### src/rtl/cipher_pkg.sv
// Shared constants, types and helpers for the nibble cipher.
// Single source of the S-box for key_schedule and sbox.
package cipher_pkg;

  localparam int NIBW = 4;

  // S(x) for x = 0..F, packed with x = 0 in the top nibble.
  localparam logic [63:0] SBOX = 64'hE4D1_2FB8_3A6C_5907;

  typedef enum logic {
    IDLE,
    EMIT
  } ks_state_t;

  function automatic logic [NIBW-1:0] sub_nib(
    input logic [NIBW-1:0] x
  );
    logic [5:0] base;
    base = 6'(15 - int'(x)) << 2;
    return SBOX[base +: NIBW];
  endfunction

  // Multiply by x in GF(2^4), reduction polynomial x^4 + x + 1.
  function automatic logic [NIBW-1:0] xtime(
    input logic [NIBW-1:0] a
  );
    logic [NIBW-1:0] s;
    s = {a[2:0], 1'b0};
    if (a[3]) s = s ^ 4'h3;
    return s;
  endfunction

  // rcon(1) = 1, rcon(r+1) = xtime(rcon(r)).
  function automatic logic [NIBW-1:0] rcon(
    input logic [NIBW-1:0] r
  );
    logic [NIBW-1:0] c;
    c = 4'h1;
    for (int i = 2; i < 16; i++) begin
      if (i <= int'(r)) c = xtime(c);
    end
    return c;
  endfunction

endpackage

### src/rtl/key_expand_step.sv
// One key-expansion step: (key, rc) -> next round key.
// Ports: key_i (16b), rc_i (4b) in; key_o (16b) out. Combinational.
module key_expand_step
  import cipher_pkg::*;
(
  input  logic [15:0]     key_i,
  input  logic [NIBW-1:0] rc_i,
  output logic [15:0]     key_o
);

  logic [NIBW-1:0] w0, w1, w2, w3;
  logic [NIBW-1:0] w4, w5, w6, w7;

  assign {w0, w1, w2, w3} = key_i;

  assign w4 = w0 ^ sub_nib(w3) ^ rc_i;
  assign w5 = w1 ^ w4;
  assign w6 = w2 ^ w5;
  assign w7 = w3 ^ w6;

  assign key_o = {w4, w5, w6, w7};

endmodule

### src/rtl/key_schedule.sv
// Sequential round-key generator: takes a master key, streams
// K0..KNROUNDS with index over valid/ready.
// Ports: clk_i, rst_ni (sync, active-low); key_valid_i/key_ready_o/key_i
// master key in; rk_valid_o/rk_ready_i/rk_o/rk_idx_o/rk_last_o keys out;
// busy_o high while streaming.
module key_schedule
  import cipher_pkg::*;
#(
  parameter int DATAW   = 16,
  parameter int NROUNDS = 4
) (
  input  logic             clk_i,
  input  logic             rst_ni,
  input  logic             key_valid_i,
  output logic             key_ready_o,
  input  logic [DATAW-1:0] key_i,
  output logic             rk_valid_o,
  input  logic             rk_ready_i,
  output logic [DATAW-1:0] rk_o,
  output logic [3:0]       rk_idx_o,
  output logic             rk_last_o,
  output logic             busy_o
);

  localparam logic [3:0] LAST = 4'(NROUNDS);

  ks_state_t        state_q, state_d;
  logic [DATAW-1:0] key_q, key_d;
  logic [3:0]       idx_q, idx_d;
  logic [DATAW-1:0] next_key;
  logic [3:0]       idx_nx;

  assign idx_nx = idx_q + 4'd1;

  key_expand_step u_step (
    .key_i (key_q),
    .rc_i  (rcon(idx_nx)),
    .key_o (next_key)
  );

  always_ff @(posedge clk_i) begin
    if (!rst_ni) begin
      state_q <= IDLE;
      key_q   <= '0;
      idx_q   <= '0;
    end else begin
      state_q <= state_d;
      key_q   <= key_d;
      idx_q   <= idx_d;
    end
  end

  always_comb begin
    state_d     = state_q;
    key_d       = key_q;
    idx_d       = idx_q;
    key_ready_o = 1'b0;
    rk_valid_o  = 1'b0;
    busy_o      = 1'b0;
    unique case (state_q)
      IDLE: begin
        key_ready_o = rst_ni;
        if (key_valid_i && rst_ni) begin
          state_d = EMIT;
          key_d   = key_i;
          idx_d   = '0;
        end
      end
      EMIT: begin
        rk_valid_o = 1'b1;
        busy_o     = 1'b1;
        if (rk_ready_i) begin
          if (idx_q == LAST) begin
            state_d = IDLE;
          end else begin
            key_d = next_key;
            idx_d = idx_nx;
          end
        end
      end
      default: state_d = IDLE;
    endcase
  end

  assign rk_o      = key_q;
  assign rk_idx_o  = idx_q;
  assign rk_last_o = (state_q == EMIT) && (idx_q == LAST);

endmodule

### config.mk
export PLATFORM = asap7
export DESIGN_NAME = key_schedule
export DESIGN_NICKNAME = d
export VERILOG_FILES = /design/src/rtl/cipher_pkg.sv /design/src/rtl/key_expand_step.sv /design/src/rtl/key_schedule.sv
export SDC_FILE = /design/constraint.sdc
export NUM_CORES = 1
export LEC_CHECK = 0
export BUFFER_PORTS_ARGS = -buffer_cell BUFx2_ASAP7_75t_R
export CAP_MARGIN = 20
export CORE_ASPECT_RATIO = 0.8
export CORE_MARGIN = 1
export CORE_UTILIZATION = 50
export CORNER = BC
export DETAILED_ROUTE_END_ITERATION = 10
export PLACE_DENSITY = 0.89
export SYNTH_ARGS = -nofsm -noshare
export SYNTH_HDL_FRONTEND = slang
export SYNTH_SLANG_ARGS = --single-unit
### constraint.sdc
# times in ps, capacitances in fF
create_clock -name clk_i -period 223 [get_ports clk_i]
set_clock_uncertainty 10 [all_clocks]
set_input_delay 44.6 -clock clk_i [delete_from_list [all_inputs] [get_ports clk_i]]
set_output_delay 44.6 -clock clk_i [all_outputs]
set_load 2 [all_outputs]
==> run metrics, run 1 <==
Crit path required time=241 ps; worst slack at placement=-6.90 ps; dpl hpwl=419 um; Fill cells=259; Seq/Total Area, Yosys=25.1%; Critical Path AT=243 ps; CP max FO=7; CTS Buf Count=3; final WL=564 um; hold_sp=key_i[2]; minimum clock period=224 ps; post-route cell area=32.2 um2; Max transition margin=83.7%; final setup vio count=4; Distinct cells, synth=36; Area after DPL=30.4 um2; hold path depth=2; proportion of layout cells with a drive suffix above 1=58.6%; RSZ-0062 raised after global routing=true; Syn Area/Cell=0.124 um2; Sink Count=21; clk slew on worst S/H paths=27 ps; Synth area leaders=DFFHQNx1 (25%), XNOR2x2 (9.8%), AO32x1 (6.2%), AO21x1 (4.3%), OA21x2 (4.2%); utilization after layout=69.7%; Hold Path Class=in2reg; 1st-pass router iterations=3; Root Buffer=BUFx2; GRT Total Usage=8.28%; PD cells=20100 nW/um2; first-pass GRT wire length=873 um; leading area contributor after synthesis=DFFHQNx1; reg-to-reg slack, setup=-1 ps; r2r endpoint=rk_o[1]$_SDFFE_PN0P_; Setup WS post-layout=-1.37 ps; GP Congestion=0.517; remaining antenna violation count=0; final hold vios=0; vias per inst=6.51; most frequent cells in the layout=BUFx2 (46), BUFx3 (37), INVx1 (19), DFFHQNx1 (16), XNOR2x2 (15); Initial DRC Count=31; CTS tree=done; Initial Utilization=52.9%; area grow syn2layout=31.8%; worst reg2reg path depth=8; total grt overflow=0; # diodes=0; area of the multi-input gates=16.0 um2; Peak VDD IR=7370 uV; critical path type=reg2reg; status=finished, violations left; fin crit share=101%; # IOs=44; asr flop ratio synth=0%; Syn Std Cell Area=24.4 um2; Leakage=24.0 nW; Yosys reg bits=21; synth warn=1; failing checks=setup timing; wire length per cell=1.78 um; Highest Clock Rate=4.46 GHz; final net count=294; Pins Over Slew Limit=0; TNS Setup=-3.38 ps; commonest non-fill, non-tap cell in the layout=BUFx2; R2R Path Start=rk_o[3]$_SDFFE_PN0P_; Clk Latency, worst-skew pair=35 ps; H-tree Lvls=1; Max Cap Viol=0; storage element area=6.20 um2; Die Width=9.82 um; Synth Instances=197; CP endpoint kind=register; drc violations=0; crit path capture=rk_o[1]$_SDFFE_PN0P_; CP Launch Point=rk_o[3]$_SDFFE_PN0P_; port bufs=43; largest net degree at the start of global routing=25; Critical Path Start Type=register; vias in the first global route=1917; Tightest Pin Transition=52.2 ps; FP Rows=22; Synth top area share=25.1%; Longest Clk Path Bufs=2; Die ar.=81.0 um2; core area=46.2 um2; Total Power=0.648 mW; ys flop type=DFFHQNx1; Post-Syn Nets=217; die height=8.25 um; via count=2065
registers in the layout, summed over array words and instances (netlist names):
signal / count
rk_o: 16
rk_idx_o: 4
state_q: 1
synth_stat cells, types with 3 or more instances:
| library cell | n |
|---|---|
| XOR2x2 | 3 |
| BUFx2 | 7 |
| AOI21x1 | 3 |
| OA31x2 | 3 |
| OA21x2 | 10 |
| DFFHQNx1 | 21 |
| AO21x1 | 12 |
| XNOR2x1 | 5 |
| NAND2x1 | 10 |
| AND2x2 | 11 |
| AO32x1 | 13 |
| OR3x1 | 8 |
| BUFx6f | 3 |
| AND3x1 | 9 |
| XNOR2x2 | 15 |
| AO221x1 | 4 |
| INVx1 | 19 |
| AND4x1 | 3 |
| INVx3 | 3 |
| OA211x2 | 6 |
| NOR2x1 | 6 |
| INVx2 | 3 |
metrics by stage:
stage / cells / hold WS, ps
6_report: 317 / 14.9
5_1_grt: 317 / 13.4
4_1_cts: 312 / 15.4
3_5_place_dp: 301 / 47.9
3_3_place_gp: 301 / 46.9
2_1_floorplan: 197 / 42.3
cell families after synthesis:
| family | count (synthesis) | share of synthesized area [%] |
|---|---|---|
| simple gates | 58 | 22.3 |
| flops | 21 | 25.1 |
| xor+xnor | 23 | 15.4 |
| buf+inv | 38 | 10.1 |
| fa+ha+maj | 1 | 0.537 |
| compound gates | 56 | 26.7 |
critical path, stage by stage, from the launching register on:
cell	delay [ps]
DFFHQNx2	58
OR2x2	23
AO21x1	16
OA211x2	27
OR3x1	27
BUFx3	17
AOI21x1	7
OA21x2	16
OA21x2	15
where the power goes:
group	switching (mW)	total, mW	internal [mW]	leakage [nW]
clock network	0.0453	0.0694	0.0241	0.174
logic	0.162	0.386	0.224	20.2
registers	0.0209	0.192	0.171	3.64
total	0.228	0.648	0.419	24.0
layout make-up:
type / count / area share, %
repair buffers: 85 / 22.3
inverters: 25 / 3.85
multi-input cells: 138 / 49.8
clock buffers: 4 / 0.905
well taps: 44 / 3.98
flip-flops and latches: 21 / 19.2
timing repair:
item	4_1_cts	5_1_grt
gates resized for setup	5	7
gates cloned	0	0
hold buffers	0	0
setup buffers	7	5
pin swaps	1	21
endpoints found under the setup margin	9	11
worst min-delay path by stage:
stage / to / slack (ps)
after floorplan: rk_o[2]$_SDFFE_PN0P_ / 42
after global placement: rk_o[9]$_SDFFE_PN0P_ / 47
after detailed placement: rk_o[9]$_SDFFE_PN0P_ / 48
after CTS: rk_o[2]$_SDFFE_PN0P_ / 15
after global routing: rk_o[2]$_SDFFE_PN0P_ / 13
final: rk_o[2]$_SDFFE_PN0P_ / 15
layer usage:
layer	vias to the layer above	GRT usage, %	wire, um
M2	1092	19.2	223
M6	0	0	0
M4	20	2.68	55
M5	0	1.81	16
M1	833	-	-
M3	120	16.4	269
M7	-	0	0
Power figures use the tool's default switching activity.
==> run 2: changes to the inputs <==
==> constraint.sdc (replaced) <==
# times in ps, capacitances in fF
create_clock -name clk_i -period 223 [get_ports clk_i]
set_clock_uncertainty 10 [all_clocks]
set_input_delay 33.45 -clock clk_i [delete_from_list [all_inputs] [get_ports clk_i]]
set_output_delay 33.45 -clock clk_i [all_outputs]
set_load 2 [all_outputs]
==> run 2 against run 1 <==
Against the previous run: the run still ends with setup timing unresolved; cell area is 1.0% lower; largest power group unchanged; via count is 0.97% lower; sequential share of layout area is 0.19 points higher; largest cell class unchanged; clock power hardly changed; routed wire length is 2.3% lower; register-to-register slack hardly changed; combinational power hardly changed; final cell count is 0.32% lower; hold slack worse by 11 ps; die area stayed put; maximum frequency hardly changed; sequential power hardly changed.
==> run metrics, run 2 (same netlist as run 1, synthesis figures left out) <==
Highest Clock Rate=4.46 GHz; minimum clock period=224 ps; Total Power=0.649 mW; Max transition margin=83.6%; clk slew on worst S/H paths=27 ps; Sink Count=21; Die Width=9.82 um; Initial DRC Count=11; via count=2045; largest net degree at the start of global routing=25; total grt overflow=0; CP endpoint kind=register; fin crit share=101%; most frequent cells in the layout=BUFx2 (47), BUFx3 (37), INVx1 (19), DFFHQNx1 (16), XNOR2x2 (15); wl on M2=219 um; PD cells=20400 nW/um2; Setup WS post-layout=-1.17 ps; Longest Clk Path Bufs=2; wire length per cell=1.74 um; Critical Path AT=244 ps; port bufs=43; # diodes=0; commonest non-fill, non-tap cell in the layout=BUFx2; 1st-pass router iterations=3; die height=8.25 um; remaining antenna violation count=0; final cell count without fillers=316; # IOs=44; failing checks=setup timing; Clk Latency, worst-skew pair=35 ps; Die ar.=81.0 um2; GP Congestion=0.517; M3 wire len=260 um; CP max FO=7; RSZ-0062 raised after global routing=true; vias in the first global route=1912; Initial Utilization=52.9%; H-tree Lvls=1; Tightest Pin Transition=52.6 ps; first-pass GRT wire length=868 um; drc violations=0; post-placement cell count=301; vias per inst=6.47; area grow syn2layout=30.5%; M4 wire len=55 um; critical path type=reg2reg; Pins Over Slew Limit=0; TNS Setup=-3.35 ps; GRT Total Usage=8.22%; Hold Path Class=in2reg; CTS Buf Count=3; status=finished, violations left; WHS=3.99 ps; final net count=293; FP Rows=22; Critical Path Start Type=register; Peak VDD IR=7390 uV; Root Buffer=BUFx2; max reg flops=16; Leakage=23.4 nW; core area=46.2 um2; Crit path required time=243 ps; Max Cap Viol=0; proportion of layout cells with a drive suffix above 1=58.5%; dpl hpwl=419 um; CTS tree=done; final setup vio count=5; final hold vios=0; final WL=551 um
-- run 2: cell types whose count changed in the layout (fill, tap and decap cells not counted), sizes merged --
| cell | change |
|---|---|
| BUF | -1 |
-- run 2: layout make-up --
class                      count  area (um2)
multi-input combinational    138        15.9
fill                         257        14.3
timing repair buffer          84        6.95
sequential                    21        6.20
tap                           44        1.28
inverter                      25        1.24
clock buffer                   4       0.292
-- run 2: worst paths after layout --
check | start | to | slack, ps | cells past startpoint
hold reg to reg | rk_o[9]$_SDFFE_PN0P_ | rk_o[9]$_SDFFE_PN0P_ | 49 | 2
setup / recovery | rk_o[3]$_SDFFE_PN0P_ | rk_o[10]$_SDFFE_PN0P_ | -1 | 7
hold / removal | key_i[2] | rk_o[2]$_SDFFE_PN0P_ | 4 | 2
setup reg to reg | rk_o[3]$_SDFFE_PN0P_ | rk_o[10]$_SDFFE_PN0P_ | -1 | 7
-- run 2: timing repair --
| item | in CTS | in global routing |
|---|---|---|
| endpoints found under the setup margin | 8 | 10 |
| endpoints found under the hold margin | 0 | 0 |
| gates resized for setup | 5 | 3 |
| pin swaps | 1 | 19 |
| setup buffers | 6 | 5 |
| hold buffers | 0 | 0 |
-- run 2: per-stage QoR --
step,area (um2),util [%],setup WS (ps)
final,31.9,69.0,-1.17
after global routing,31.9,69.0,-5.66
after CTS,31.3,67.8,0.100
after detailed placement,30.4,65.8,-6.90
after global placement,30.4,65.8,-3.58
after floorplan,24.5,-,-4.63
-- run 2: report_power, final --
part           switching (mW)  internal [mW]  total [mW]
combinational           0.163          0.225       0.388
sequential             0.0207          0.171       0.192
clock                  0.0454         0.0241      0.0695
total                   0.229          0.421       0.649
-- run 2: worst max-delay path, stage by stage, from the launching register on --
cell and delay [ps]:
DFFHQNx2 58, XNOR2x2 27, NOR2x1 8, OR3x1 21
XNOR2x2 24, XOR2x2 29, AND3x1 21, OA31x2 19
-- run 2: per-layer routing --
| metal | GRT usage, % | share of wire [%] | vias up |
|---|---|---|---|
| M1 | - | - | 833 |
| M2 | 19.0 | 40 | 1071 |
| M3 | 16.2 | 47 | 121 |
| M4 | 2.68 | 10 | 20 |
| M5 | 1.81 | 2.9 | 0 |
| M6 | 0 | 0 | 0 |
| M7 | 0 | 0 | - |
